[config.mk]
export PLATFORM = asap7
export DESIGN_NAME = glitch_sequencer
export DESIGN_NICKNAME = d
export VERILOG_FILES = /design/src/rtl/glitch_pkg.sv /design/src/rtl/trig_sync.sv /design/src/rtl/glitch_sequencer.sv
export SDC_FILE = /design/constraint.sdc
export NUM_CORES = 1
export LEC_CHECK = 0
export ABC_AREA = 1
export BUFFER_PORTS_ARGS = -buffer_cell BUFx2_ASAP7_75t_R
export CAP_MARGIN = 10
export CORE_MARGIN = 1.5
export CORE_UTILIZATION = 45
export CORNER = BC
export CTS_CLUSTER_DIAMETER = 15
export DETAILED_ROUTE_END_ITERATION = 8
export GPL_ROUTABILITY_DRIVEN = 0
export PLACE_DENSITY = 0.74
export SLEW_MARGIN = 20
export SYNTH_ARGS = -nofsm -noshare
export SYNTH_HDL_FRONTEND = slang
export SYNTH_SLANG_ARGS = --single-unit
export TNS_END_PERCENT = 1
[constraint.sdc]
# times in ps, capacitances in fF
create_clock -name CLK -period 315 [get_ports CLK]
set_input_delay 31.5 -clock CLK [delete_from_list [all_inputs] [get_ports CLK]]
set_output_delay 31.5 -clock CLK [all_outputs]
set_load 5 [all_outputs]
[src/rtl/glitch_pkg.sv]
// rtl/glitch_pkg.sv - shared state encoding, default widths and width helper for the glitch sequencer
package glitch_pkg;

    localparam int DEF_DELAY_W = 32;
    localparam int DEF_WIDTH_W = 16;
    localparam int DEF_GAP_W   = 16;
    localparam int DEF_COUNT_W = 8;

    typedef enum logic [2:0] {
        ST_IDLE  = 3'd0,
        ST_ARMED = 3'd1,
        ST_DELAY = 3'd2,
        ST_PULSE = 3'd3,
        ST_GAP   = 3'd4
    } state_t;

    // Width of the shared down-counter: wide enough for any of the three intervals.
    function automatic int max3(input int a, input int b, input int c);
        int m;
        m = (a > b) ? a : b;
        return (m > c) ? m : c;
    endfunction

endpackage

[src/rtl/trig_sync.sv]
// rtl/trig_sync.sv - two-flop synchronizer plus registered rising-edge detector for the target trigger
//
// Ports:
//   clk_i    sequencer clock
//   rst_ni   asynchronous active-low reset
//   trig_i   asynchronous trigger from the target
//   rise_o   one-cycle pulse, high after the third edge that sees trig_i high
module trig_sync (
    input  logic clk_i,
    input  logic rst_ni,
    input  logic trig_i,
    output logic rise_o
);

    logic sync1_q;
    logic sync2_q;
    logic prev_q;
    logic rise_q;

    always_ff @(posedge clk_i or negedge rst_ni) begin
        if (!rst_ni) begin
            sync1_q <= 1'b0;
            sync2_q <= 1'b0;
            prev_q  <= 1'b0;
            rise_q  <= 1'b0;
        end else begin
            sync1_q <= trig_i;
            sync2_q <= sync1_q;
            prev_q  <= sync2_q;
            // Registered so the FSM consumes the edge at a fixed point after the trigger.
            rise_q  <= sync2_q & ~prev_q;
        end
    end

    assign rise_o = rise_q;

endmodule

[src/rtl/glitch_sequencer.sv]
// rtl/glitch_sequencer.sv - lock-gated fault-injection pulse train sequencer
//
// Ports:
//   CLK      PLL output clock, sole clock
//   RESETN   asynchronous active-low reset
//   LOCKED   PLL lock; any active train is cut when it drops
//   ARM      latch DELAY/WIDTH/GAP/COUNT and wait for a trigger
//   ABORT    return to idle, highest priority
//   TRIGGER  asynchronous target trigger (rising edge starts the train)
//   DELAY/WIDTH/GAP/COUNT  train configuration, sampled only on accepted ARM
//   GLITCH   registered glitch pulse output
//   ARMED    waiting for trigger
//   BUSY     delay, pulse or gap in progress
//   DONE     one-cycle completion strobe
//   UNLOCK   sticky lock-loss flag, cleared by accepted ARM
module glitch_sequencer
    import glitch_pkg::*;
#(
    parameter int DELAY_W = DEF_DELAY_W,
    parameter int WIDTH_W = DEF_WIDTH_W,
    parameter int GAP_W   = DEF_GAP_W,
    parameter int COUNT_W = DEF_COUNT_W
) (
    input  logic               CLK,
    input  logic               RESETN,
    input  logic               LOCKED,
    input  logic               ARM,
    input  logic               ABORT,
    input  logic               TRIGGER,
    input  logic [DELAY_W-1:0] DELAY,
    input  logic [WIDTH_W-1:0] WIDTH,
    input  logic [GAP_W-1:0]   GAP,
    input  logic [COUNT_W-1:0] COUNT,
    output logic               GLITCH,
    output logic               ARMED,
    output logic               BUSY,
    output logic               DONE,
    output logic               UNLOCK
);

    localparam int CNT_W = max3(DELAY_W, WIDTH_W, GAP_W);

    state_t             state_q;
    logic [CNT_W-1:0]   cnt_q;
    logic [COUNT_W-1:0] pulses_left_q;
    logic [DELAY_W-1:0] cfg_delay_q;
    logic [WIDTH_W-1:0] cfg_width_m1_q;
    logic [GAP_W-1:0]   cfg_gap_m1_q;
    logic [COUNT_W-1:0] cfg_count_q;
    logic               glitch_q;
    logic               armed_q;
    logic               busy_q;
    logic               done_q;
    logic               unlock_q;
    logic               trig_rise;

    // Zero-valued width/gap/count behave as one; intervals are stored minus one
    // because the loading edge itself is the first cycle of the interval.
    logic [WIDTH_W-1:0] width_m1;
    logic [GAP_W-1:0]   gap_m1;
    logic [COUNT_W-1:0] count_n;

    assign width_m1 = (WIDTH == '0) ? '0 : WIDTH - WIDTH_W'(1);
    assign gap_m1   = (GAP == '0)   ? '0 : GAP - GAP_W'(1);
    assign count_n  = (COUNT == '0) ? COUNT_W'(1) : COUNT;

    trig_sync u_trig_sync (
        .clk_i  (CLK),
        .rst_ni (RESETN),
        .trig_i (TRIGGER),
        .rise_o (trig_rise)
    );

    always_ff @(posedge CLK or negedge RESETN) begin
        if (!RESETN) begin
            state_q        <= ST_IDLE;
            cnt_q          <= '0;
            pulses_left_q  <= '0;
            cfg_delay_q    <= '0;
            cfg_width_m1_q <= '0;
            cfg_gap_m1_q   <= '0;
            cfg_count_q    <= '0;
            glitch_q       <= 1'b0;
            armed_q        <= 1'b0;
            busy_q         <= 1'b0;
            done_q         <= 1'b0;
            unlock_q       <= 1'b0;
        end else begin
            done_q <= 1'b0;
            if (ABORT) begin
                state_q  <= ST_IDLE;
                glitch_q <= 1'b0;
                armed_q  <= 1'b0;
                busy_q   <= 1'b0;
            end else if ((state_q != ST_IDLE) && !LOCKED) begin
                state_q  <= ST_IDLE;
                glitch_q <= 1'b0;
                armed_q  <= 1'b0;
                busy_q   <= 1'b0;
                unlock_q <= 1'b1;
            end else begin
                case (state_q)
                    ST_IDLE: begin
                        if (ARM && LOCKED) begin
                            cfg_delay_q    <= DELAY;
                            cfg_width_m1_q <= width_m1;
                            cfg_gap_m1_q   <= gap_m1;
                            cfg_count_q    <= count_n;
                            unlock_q       <= 1'b0;
                            armed_q        <= 1'b1;
                            state_q        <= ST_ARMED;
                        end
                    end
                    ST_ARMED: begin
                        if (trig_rise) begin
                            cnt_q         <= CNT_W'(cfg_delay_q);
                            pulses_left_q <= cfg_count_q;
                            armed_q       <= 1'b0;
                            busy_q        <= 1'b1;
                            state_q       <= ST_DELAY;
                        end
                    end
                    ST_DELAY: begin
                        if (cnt_q == '0) begin
                            cnt_q    <= CNT_W'(cfg_width_m1_q);
                            glitch_q <= 1'b1;
                            state_q  <= ST_PULSE;
                        end else begin
                            cnt_q <= cnt_q - CNT_W'(1);
                        end
                    end
                    ST_PULSE: begin
                        if (cnt_q == '0) begin
                            glitch_q <= 1'b0;
                            if (pulses_left_q == COUNT_W'(1)) begin
                                busy_q  <= 1'b0;
                                done_q  <= 1'b1;
                                state_q <= ST_IDLE;
                            end else begin
                                cnt_q   <= CNT_W'(cfg_gap_m1_q);
                                state_q <= ST_GAP;
                            end
                        end else begin
                            cnt_q <= cnt_q - CNT_W'(1);
                        end
                    end
                    ST_GAP: begin
                        if (cnt_q == '0) begin
                            cnt_q         <= CNT_W'(cfg_width_m1_q);
                            pulses_left_q <= pulses_left_q - COUNT_W'(1);
                            glitch_q      <= 1'b1;
                            state_q       <= ST_PULSE;
                        end else begin
                            cnt_q <= cnt_q - CNT_W'(1);
                        end
                    end
                    default: begin
                        glitch_q <= 1'b0;
                        armed_q  <= 1'b0;
                        busy_q   <= 1'b0;
                        state_q  <= ST_IDLE;
                    end
                endcase
            end
        end
    end

    assign GLITCH = glitch_q;
    assign ARMED  = armed_q;
    assign BUSY   = busy_q;
    assign DONE   = done_q;
    assign UNLOCK = unlock_q;

endmodule
==> summary.md, run 1 <==
| Metric | Value |
|---|---|
| Syn Std Cell Area | `118 µm²` |
| Leakage power total | `70.9 nW` |
| PD cells | `23100 nW/µm²` |
| GRT Util Overall | `8.11%` |
| PortBufs | `82` |
| Worst skew pair latency | `63 ps` |
| Worst Path Class, Setup | `flop to flop` |
| Syn_area_per_cell | `0.138 µm²` |
| Critical path capture point type | `flop` |
| Crit-path cells | `NAND2x1 > NOR2x1 > NAND2x1 > NOR2x1 > NAND2x2 > INVx2 > AOI21x1 > BUFx6f > NOR2x1 > AOI21x1` |
| Vias | `8538` |
| # clock sinks | `124` |
| DRC viols | `0` |
| IO Pins | `83` |
| HPWL after detailed placement | `1750 µm` |
| Final hold vios | `0` |
| Top cell type's share of synthesized area | `39.9%` |
| Synth Register Bits | `124` |
| Final WS setup | `31.5 ps` |
| Core Region | `257 µm²` |
| Worst path bufs/invs | `2` |
| Worst setup SP type | `flop` |
| Max Clk Rate | `3.53 GHz` |
| Initial core utilization | `45.8%` |
| Final Cell Area | `146 µm²` |
| Syn Inst Count | `851` |
| Setup bufs post-CTS | `0` |
| Pre-CTS setup slack | `38.2 ps` |
| Total grt overflow | `0` |
| Post-DRT Antenna Nets | `0` |
| Sequential fraction of the synthesis area | `39.9%` |
| Vias in the first global route | `8284` |
| FILL cells | `1345` |
| Crit path from | `cnt_q[16]` |
| Max-cap violation count | `0` |
| TritonRoute pass-1 iters | `4` |
| RSZ-0062 raised after global routing | `false` |
| Inserted Clock Buffers | `17` |
| Avg WL per Cell | `1.82 µm` |
| Status | `complete, no violations` |
| Post-DP Area | `132 µm²` |
| Startpoint of the worst hold path | `GAP[13]` |
| CTS root buf | `BUFx4` |
| First-pass GRT wire length | `3960 µm` |
| Initial DRC Count | `203` |
| H-tree levels | `4` |
| Worst Path Required | `361 ps` |
| Die ar. | `368 µm²` |
| Most numerous cell on the critical path | `NOR2x1` |
| Yosys top cell by area | `DFFASRHQNx1` |
| Min Tclk post-route | `283 ps` |
| Final period util | `90.0%` |
| Die Y | `19.2 µm` |
| Setup TNS | `0 ps` |
| Nets@finish | `1260` |
| Ys Warns | `1` |
| Via/cell ratio | `6.50` |
| Largest net degree at the start of global routing | `56` |
| Slew Limit Fails | `0` |
| Setup-failing EPs final | `0` |
| Die X | `19.2 µm` |
| Worst vdd ir | `0.0124 V` |
| Slew HR | `56.9%` |
| Fraction of layout cells with a size suffix above 1 | `30.2%` |
| Post-synthesis to final-layout area growth | `24.1%` |
| Highest-delay cell along the critical path | `DFFASRHQNx1` |
| Clock Path Buffers | `2` |
| Reg2reg start | `cnt_q[16]` |
| Synth top area cells | `DFFASRHQNx1, NOR2x1, NAND2x1` |
| Number of distinct library cells after synthesis | `32` |
| Family with the most delay on the worst path | `simple AND/OR/NAND/NOR gates` |
| # rows | `59` |
| CTS tree | `done` |
| Clock slew at reported path FFs | `14 ps` |
| CP max FO | `23` |
| Biggest cell delay along the critical path | `57 ps` |
| Hold Path Class | `primary input to flop` |
| Diode count | `0` |
| Drt total wl | `2400 µm` |
| Utilization after layout | `56.9%` |
| CP arrival | `329 ps` |
| Layout Skew | `5.18 ps` |
| Worst-Margin Slew | `138 ps` |
## layout by cell type, fill, tap and decap left out, types with 2 or more instances in the layout
master,n
NOR3x1,5
NAND3x1,16
CKINVDCx5p33,3
AO21x1,67
OAI22x1,35
NOR2x1,137
INVx5,5
INVx3,4
AOI22x1,7
OA21x2,9
DFFASRHQNx1,124
AO22x1,3
OA22x2,13
XOR2x2,34
BUFx2,205
INVx4,2
AND2x2,29
OR4x1,8
XNOR2x2,3
TIEHIx1,124
BUFx3,17
AND3x1,6
OR2x2,6
AO32x1,2
AND4x1,3
AOI21x1,55
INVx1,92
NAND2x1,91
NOR2x2,3
OAI21x1,57
BUFx6f,4
NAND2x2,4
BUFx10,16
INVx2,2
## cell families after synthesis
kind of cell	count (synthesis)	share of synthesized area, %
DFF	124	39.9
xor gates and xnor gates	37	5.04
AOI/OAI and AO/OA	248	24.2
and+or+nand+nor	311	24.9
buffers and inverters	130	5.93
other	1	0.0371
## timing repair
item | in CTS | in global routing
hold buffers | 120 | 3
hold endpoints to repair | 106 | 3
setup endpoints to repair | 0 | 0
gates resized for setup | 0 | 0
## final timing paths
kind	depth (start not counted)	slack (ps)	end
max	10	32	cnt_q[20]
max reg2reg	10	32	cnt_q[20]
min in group asynchronous	4	5	cfg_delay_q[13]
min	4	3	cfg_gap_m1_q[13]
max in group asynchronous	4	251	cfg_width_m1_q[4]
min reg2reg	1	32	u_trig_sync.sync2_q
## cell usage after synthesis (all sizes together)
| master | count |
|---|---|
| OA21 | 9 |
| OR2 | 6 |
| NOR2 | 140 |
| TIEHI | 1 |
| XNOR2 | 3 |
| DFFASRHQN | 124 |
| XOR2 | 34 |
| AO32 | 2 |
| AND5 | 1 |
| AND3 | 7 |
| INV | 94 |
| NAND3 | 16 |
| AO22 | 3 |
| BUF | 36 |
| OAI21 | 57 |
| NAND2 | 95 |
| AND2 | 29 |
| OA22 | 13 |
| AOI21 | 55 |
| OAI22 | 35 |
| AND4 | 3 |
| NOR3 | 5 |
| AOI22 | 7 |
| AO21 | 67 |
| OR4 | 8 |
| OR5 | 1 |
## area by class of cell
| cell class | count | area, µm² | area share [%] |
|---|---|---|---|
| inverters | 94 | 4.14 | 2.83 |
| clock buffers | 18 | 3.44 | 2.35 |
| tie cells | 124 | 5.42 | 3.71 |
| flip-flops and latches | 124 | 47.0 | 32.1 |
| well taps | 118 | 3.44 | 2.35 |
| multi-input cells | 596 | 63.9 | 43.7 |
| repair buffers | 225 | 16.9 | 11.6 |
| clock inverters | 14 | 1.94 | 1.33 |
## where the power goes
group | internal [mW] | total (mW) | switching, mW
clock | 0.334 | 0.626 | 0.292
combinational | 0.683 | 1.52 | 0.835
sequential | 0.959 | 1.24 | 0.281
total | 1.98 | 3.38 | 1.41
## per-stage QoR
stage	total power [mW]	hold slack (ps)	std cells
after floorplan	2.53	14.6	974
after global placement	2.71	31.3	1158
after CTS	3.39	0.00952	1310
after global routing	3.51	0.547	1313
after detailed placement	2.73	32.3	1158
final	3.38	2.52	1313
## state kept, by name, indices dropped and copies added, names as in the netlist
name and count:
ARMED 1, u_trig_sync.rise_o 1, DONE 1, cfg_count_q 8
u_trig_sync.sync1_q 1, BUSY 1, cfg_width_m1_q 16, u_trig_sync.sync2_q 1
UNLOCK 1, cnt_q 32, cfg_delay_q 32, state_q 3
u_trig_sync.prev_q 1, pulses_left_q 8, GLITCH 1, cfg_gap_m1_q 16
## tightest hold or removal path, stage by stage
cell	delay [ps]
BUFx2	10
BUFx2	14
XOR2x2	17
OAI22x1	5
## metal layers
| layer | wire, µm | global-route usage (%) | vias to the layer above | part of all wire, % |
|---|---|---|---|---|
| M5 | 78 | 1.89 | 0 | 3.3 |
| M2 | 886 | 18.3 | 4719 | 37 |
| M3 | 1240 | 17.2 | 424 | 52 |
| M7 | 0 | 0 | - | 0 |
| M6 | 0 | 0 | 0 | 0 |
| M1 | - | - | 3337 | - |
| M4 | 191 | 2.11 | 58 | 8.0 |
(Power assumes the default switching activity.)
==> inputs of run 2 (changes only) <==
--- a/config.mk
+++ b/config.mk
@@ -9,12 +9,12 @@
 export BUFFER_PORTS_ARGS = -buffer_cell BUFx2_ASAP7_75t_R
 export CAP_MARGIN = 10
 export CORE_MARGIN = 1.5
-export CORE_UTILIZATION = 45
+export CORE_UTILIZATION = 35
 export CORNER = BC
 export CTS_CLUSTER_DIAMETER = 15
 export DETAILED_ROUTE_END_ITERATION = 8
 export GPL_ROUTABILITY_DRIVEN = 0
-export PLACE_DENSITY = 0.74
+export PLACE_DENSITY = 0.63
 export SLEW_MARGIN = 20
 export SYNTH_ARGS = -nofsm -noshare
 export SYNTH_HDL_FRONTEND = slang
==> constraint.sdc (replaced) <==
# times in ps, capacitances in fF
create_clock -name CLK -period 315 [get_ports CLK]
set_input_delay 31.5 -clock CLK [delete_from_list [all_inputs] [get_ports CLK]]
set_output_delay 31.5 -clock CLK [all_outputs]
set_load 1 [all_outputs]
==> run 2 against run 1 <==
  * Critical path depth did not move
  * Cell area rose by 1.0%
  * Flip-flop and latch count did not move
  * Global-route usage is 1.1 points lower
  * Utilization fell by 12 points
  * First-iteration DRC count fell by 8.4%
  * Maximum frequency down 5.9%
==> summary.md, run 2 (synthesis results as in run 1) <==
| Metric | Value |
|---|---|
| First-pass GRT wire length | `4140 µm (+4.7%)` |
| M2 WL | `994 µm (+12%)` |
| Worst path bufs/invs | `2 (unchanged)` |
| DRC viols | `0 (unchanged)` |
| Diode count | `0 (unchanged)` |
| Biggest regs | `cfg_delay_q (32), cnt_q (32)` |
| Post-DRT Antenna Nets | `0 (unchanged)` |
| Inserted Clock Buffers | `17 (unchanged)` |
| Final hold vios | `0 (unchanged)` |
| Biggest cell delay along the critical path | `55 ps (-2 ps)` |
| Largest net degree at the start of global routing | `54 (-3.6%)` |
| Post-synthesis to final-layout area growth | `25.4%` |
| Setup TNS | `0 ps (unchanged)` |
| Reg2reg start | `cnt_q[0]` |
| GRT Util Overall | `6.98% (-1.1 points)` |
| Hold Path Class | `primary input to async pin` |
| FILL cells | `1684 (+25%)` |
| Max-cap violation count | `0 (unchanged)` |
| Worst Path Required | `361 ps (about the same)` |
| Internal Power | `2.01 mW (+1.7%)` |
| Initial core utilization | `35.6% (-10 points)` |
| Die Y | `21.3 µm (+11%)` |
| H-tree levels | `4 (unchanged)` |
| Worst skew pair latency | `64 ps (about the same)` |
| Reg power frac | `36.4% (-0.2 points)` |
| HPWL after detailed placement | `1870 µm (+7.2%)` |
| Worst-Margin Slew | `137 ps (-1.39 ps)` |
| Clock Path Buffers | `2 (unchanged)` |
| Multi-input logic area | `63.9 µm² (unchanged)` |
| Fraction of layout cells with a size suffix above 1 | `30.9% (+0.69 points)` |
| Clock share of power | `19.2% (+0.7 points)` |
| Nets@finish | `1272 (+0.95%)` |
| Final period util | `95.6% (+5.6 points)` |
| Total grt overflow | `0 (unchanged)` |
| Vias | `8644 (+1.2%)` |
| Initial DRC Count | `186 (-8.4%)` |
| PD cells | `23100 nW/µm² (-0.30%)` |
| TritonRoute pass-1 iters | `3 (-1)` |
| Worst vdd ir | `0.00669 V (-46%)` |
| RSZ-0062 raised after global routing | `false` |
| Crit-path cells | `NAND2x2 > NOR2x2 > NAND2x2 > NOR2x2 > NAND2x2 > INVx2 > AOI21x1 > BUFx6f > NOR2x1 > AOI21x1` |
| PortBufs | `82 (unchanged)` |
| Core Region | `331 µm² (+29%)` |
| Avg WL per Cell | `1.90 µm (+4.1%)` |
| Worst Path Class, Setup | `flop to flop` |
| Drt total wl | `2550 µm (+6.3%)` |
| Min Tclk post-route | `301 ps (+17.7 ps)` |
| Layout Skew | `5.48 ps (+0.299 ps)` |
| Reg2reg setup slack | `14 ps (-18 ps)` |
| Net Sw Frac | `41.0% (-0.58 points)` |
| Highest-delay cell along the critical path | `DFFASRHQNx1` |
| DR WL M3 | `1300 µm (+5.0%)` |
| CTS root buf | `BUFx4` |
| Utilization after layout | `44.6% (-12 points)` |
| Placed cells | `1174 (+1.4%)` |
| P_sw | `1.40 mW (-0.71%)` |
| CTS tree | `done` |
| Slew HR | `57.3% (+0.43 points)` |
| Most frequent cells in the layout | `BUFx2, NOR2x1, DFFASRHQNx1, TIEHIx1, INVx1` |
| Fin cells | `1341 (+2.1%)` |
| Via/cell ratio | `6.45 (-0.87%)` |
| Status | `complete, no violations` |
| Die X | `21.3 µm (+11%)` |
| FF-to-FF End | `cnt_q[20]` |
| Commonest non-fill, non-tap cell in the layout | `BUFx2` |
| Gates resized, CTS repair | `0 (unchanged)` |
| R2R cell count | `10 (unchanged)` |
| Design Power | `3.41 mW (+0.70%)` |
| Setup bufs post-CTS | `0 (unchanged)` |
| M4 wire length | `176 µm (-7.9%)` |
| Max Clk Rate | `3.32 GHz (-5.9%)` |
| Hold_buf cts | `135 (+13%)` |
| Family with the most delay on the worst path | `simple AND/OR/NAND/NOR gates` |
| Critical path capture point type | `flop` |
| Worst setup SP type | `flop` |
| Slew Limit Fails | `0 (unchanged)` |
| IO Pins | `83 (unchanged)` |
| Most numerous cell on the critical path | `NAND2x2` |
| Clock slew at reported path FFs | `12 ps (-2 ps)` |
| # rows | `67 (+14%)` |
| Die ar. | `456 µm² (+24%)` |
| CP max FO | `29 (+26%)` |
| Vias in the first global route | `8287 (+0.036%)` |
| # clock sinks | `124 (unchanged)` |
| FF/Latch Area | `47.0 µm² (unchanged)` |
| Setup-failing EPs final | `0 (unchanged)` |
| Combinational share of power | `44.4% (-0.5 points)` |
| CP arrival | `347 ps (+18 ps)` |
| Leakage power total | `71.9 nW (+1.3%)` |
[run 2: layout make-up]
class,count,share of cell area [%]
clock inverter,13,1.13
inverter,94,2.80
tie,124,3.67
clock buffer,19,2.56
timing repair buffer,237,12.1
sequential,124,31.8
tap,134,2.65
multi-input combinational,596,43.3
[run 2: worst register-to-register path: cells and delay by family, from the launching register on]
kind,cells,stage delay (ps)
simple gates,6,162
flops,1,55
buf+inv,2,40
compound gates,2,26
[run 2: power groups by stage]
stage	Sequential, mW	Combinational [mW]	Clock (mW)
after floorplan	1.21	1.31	0
after global placement	1.25	1.46	0
after detailed placement	1.25	1.47	0
after CTS	1.24	1.52	0.661
after global routing	1.26	1.60	0.680
final	1.24	1.51	0.653
[run 2: through the flow]
| step | hold WS [ps] | instance area [µm²] | setup WS [ps] |
|---|---|---|---|
| 6_report | 3.20 | 148 | 13.9 |
| 5_1_grt | 0.132 | 148 | 6.83 |
| 4_1_cts | 0.277 | 148 | 19.1 |
| 3_5_place_dp | 31.3 | 132 | 25.6 |
| 3_3_place_gp | 31.2 | 132 | 29.3 |
| 2_1_floorplan | 14.6 | 123 | 51.3 |
[run 2: per-layer routing]
metal | global-route usage [%] | vias to the layer above | part of all wire, %
M1 | - | 3361 | -
M2 | 15.6 | 4855 | 39
M3 | 14.5 | 365 | 51
M4 | 1.87 | 63 | 6.9
M5 | 1.82 | 0 | 2.9
M6 | 0 | 0 | 0
M7 | 0 | - | 0
[run 2: worst max path at each step]
| stage | from | slack [ps] | cells after the start | endpoint |
|---|---|---|---|---|
| global placement | cnt_q[0] | 29 | 11 | cnt_q[24] |
| CTS | cnt_q[0] | 19 | 11 | cnt_q[24] |
| finish | cnt_q[0] | 14 | 10 | cnt_q[20] |
| global route | cnt_q[0] | 7 | 11 | cnt_q[16] |
| floorplan | cnt_q[0] | 51 | 11 | pulses_left_q[0] |
| detailed placement | cnt_q[0] | 26 | 11 | cnt_q[24] |
==> inputs of run 3 (changes only) <==
--- a/config.mk
+++ b/config.mk
@@ -9,12 +9,12 @@
 export BUFFER_PORTS_ARGS = -buffer_cell BUFx2_ASAP7_75t_R
 export CAP_MARGIN = 10
 export CORE_MARGIN = 1.5
-export CORE_UTILIZATION = 35
+export CORE_UTILIZATION = 55
 export CORNER = BC
 export CTS_CLUSTER_DIAMETER = 15
 export DETAILED_ROUTE_END_ITERATION = 8
 export GPL_ROUTABILITY_DRIVEN = 0
-export PLACE_DENSITY = 0.63
+export PLACE_DENSITY = 0.85
 export SLEW_MARGIN = 20
 export SYNTH_ARGS = -nofsm -noshare
 export SYNTH_HDL_FRONTEND = slang
==> run 3 against run 2 <==
  * The flow now finishes with violations (negative hold slack)
  * Sequential share of layout area increased by 0.50 points
  * Setup slack better by 5.8 ps
  * Cell area is 1.5% lower
  * Non-clock buffer count down 18
  * Final cell count is 3.5% lower
  * Global-route usage increased by 2.9 points
  * Highest routed layer unchanged
  * Largest cell class unchanged
  * Combinational power is essentially flat
  * Clock-buffer cell count down 1
==> summary.md, run 3 (synthesis results as in run 1) <==
| Metric | Value |
|---|---|
| Worst vdd ir | `0.00694 V (+3.8%)` |
| First-pass GRT wire length | `4000 µm (-3.6%)` |
| Biggest cell delay along the critical path | `55 ps (about the same)` |
| Max Clk Rate | `3.39 GHz (+2.0%)` |
| Inserted Clock Buffers | `17 (unchanged)` |
| Core Region | `209 µm² (-37%)` |
| Worst Path Required | `361 ps (about the same)` |
| Layout Skew | `4.73 ps (-0.751 ps)` |
| PortBufs | `82 (unchanged)` |
| Setup-failing EPs final | `0 (unchanged)` |
| # rows | `53 (-21%)` |
| Critical path capture point type | `flop` |
| Leakage power total | `70.8 nW (-1.5%)` |
| Most frequent cells in the layout | `BUFx2, NOR2x1, DFFASRHQNx1, TIEHIx1, INVx1` |
| Worst setup SP type | `flop` |
| HPWL after detailed placement | `1730 µm (-7.6%)` |
| Commonest non-fill, non-tap cell in the layout | `BUFx2` |
| Diode count | `0 (unchanged)` |
| Total grt overflow | `0 (unchanged)` |
| Clock Path Buffers | `2 (unchanged)` |
| Die Y | `17.6 µm (-17%)` |
| Largest net degree at the start of global routing | `63 (+17%)` |
| DRC viols | `0 (unchanged)` |
| Worst Path Class, Setup | `flop to flop` |
| RSZ-0062 raised after global routing | `false` |
| M4 usage | `2.36% (+0.48 points)` |
| IO Pins | `83 (unchanged)` |
| PD cells | `23400 nW/µm² (+1.3%)` |
| TritonRoute pass-1 iters | `4 (+1)` |
| Hold Path Class | `primary input to async pin` |
| Reg2reg setup slack | `20 ps (+6 ps)` |
| Worst skew pair latency | `63 ps (about the same)` |
| Min Tclk post-route | `295 ps (-5.79 ps)` |
| Highest-delay cell along the critical path | `DFFASRHQNx1` |
| Setup TNS | `0 ps (unchanged)` |
| Fraction of layout cells with a size suffix above 1 | `29.8% (-1.1 points)` |
| Grt M3 use | `21.0% (+6.5 points)` |
| R2R cell count | `11 (+1)` |
| Initial DRC Count | `210 (+13%)` |
| H-tree levels | `4 (unchanged)` |
| Most numerous cell on the critical path | `NAND2x2` |
| Setup bufs post-CTS | `0 (unchanged)` |
| Max-cap violation count | `0 (unchanged)` |
| CP arrival | `341 ps (-5 ps)` |
| Utilization after layout | `69.7% (+25 points)` |
| Failing checks | `negative hold slack` |
| Slew HR | `49.6% (-7.7 points)` |
| FF-to-FF End | `cnt_q[24]` |
| CTS root buf | `BUFx4` |
| Vias in the first global route | `8262 (-0.30%)` |
| Hold_buf cts | `118 (-13%)` |
| Gates resized, CTS repair | `0 (unchanged)` |
| Die ar. | `311 µm² (-32%)` |
| Via/cell ratio | `6.72 (+4.2%)` |
| Clock slew at reported path FFs | `15 ps (+3 ps)` |
| Slew Limit Fails | `0 (unchanged)` |
| Reg2reg start | `cnt_q[0]` |
| Biggest regs | `cfg_delay_q (32), cnt_q (32)` |
| Post-synthesis to final-layout area growth | `23.4%` |
| Status | `complete, but fails checks` |
| CTS tree | `done` |
| Avg WL per Cell | `1.89 µm (-0.36%)` |
| Grt M2 use | `22.0% (+6.3 points)` |
| # clock sinks | `124 (unchanged)` |
| Initial core utilization | `56.5% (+21 points)` |
| Worst-Margin Slew | `161 ps (+24.7 ps)` |
| Final hold vios | `2 (+2)` |
| GRT Util Overall | `9.89% (+2.9 points)` |
| Nets@finish | `1254 (-1.4%)` |
| Post-DRT Antenna Nets | `0 (unchanged)` |
| Crit-path cells | `NAND2x2 > NOR2x2 > NAND2x2 > NOR2x2 > NAND2x2 > INVx2 > NAND2x1 > NAND2x1 > BUFx3 > AND2x2 > AOI21x1` |
| WHS | `-2.49 ps (-5.69 ps)` |
| Final period util | `93.8% (-1.8 points)` |
| GR peak layer | `M2` |
| Drt total wl | `2450 µm (-3.8%)` |
| Vias | `8691 (+0.54%)` |
| Die X | `17.6 µm (-17%)` |
| CP max FO | `13 (-55%)` |
-- run 3: cell count changes in the layout (fill, tap and decap cells not counted) --
cell / change
BUFx3: -1
CKINVDCx6p67: +1
CKINVDCx5p33: -1
BUFx2: -17
BUFx8: -1
-- run 3: layout make-up --
cell class              instances  area [µm²]
tie cells                     124        5.42
multi-input cells             596        63.9
well taps                     106        3.09
clock buffers                  18        3.60
flip-flops and latches        124        47.0
clock inverters                13        1.69
fillers                      1006        63.2
repair buffers                219        16.5
inverters                      94        4.14
-- run 3: critical path: cells and delay by family (launching register included) --
family | cells | cell delay (ps)
DFF | 1 | 55
and+or+nand+nor | 8 | 165
buffers and inverters | 2 | 40
AOI/OAI and AO/OA | 1 | 9
-- run 3: routing by layer --
| metal | vias up | wire length, µm |
|---|---|---|
| M4 | 60 | 254 |
| M2 | 4790 | 832 |
| M7 | - | 0 |
| M1 | 3324 | - |
| M5 | 0 | 67 |
| M3 | 517 | 1290 |
| M6 | 0 | 0 |
-- run 3: how the worst max path moves through the flow --
stage	startpoint	endpoint	slack [ps]
CTS	cnt_q[0]	cnt_q[24]	24
floorplan	cnt_q[0]	pulses_left_q[0]	51
global placement	cnt_q[0]	cnt_q[9]	35
global route	cnt_q[0]	cnt_q[24]	10
finish	cnt_q[0]	cnt_q[24]	20
detailed placement	cnt_q[0]	cnt_q[9]	29
-- run 3: through the flow --
step	cells	power, mW	instance area (µm²)	setup WS [ps]
finish	1294	3.40	145	19.7
global route	1294	3.50	145	10.4
CTS	1294	3.39	145	24.2
detailed placement	1145	2.71	132	29.3
global placement	1145	2.69	132	34.7
floorplan	974	2.52	123	51.3
-- run 3: report_power, final --
group / total (mW) / internal (mW) / leakage, nW / switching [mW]
logic: 1.51 / 0.681 / 52.1 / 0.832
clock network: 0.638 / 0.350 / 4.43 / 0.288
registers: 1.25 / 0.959 / 14.2 / 0.287
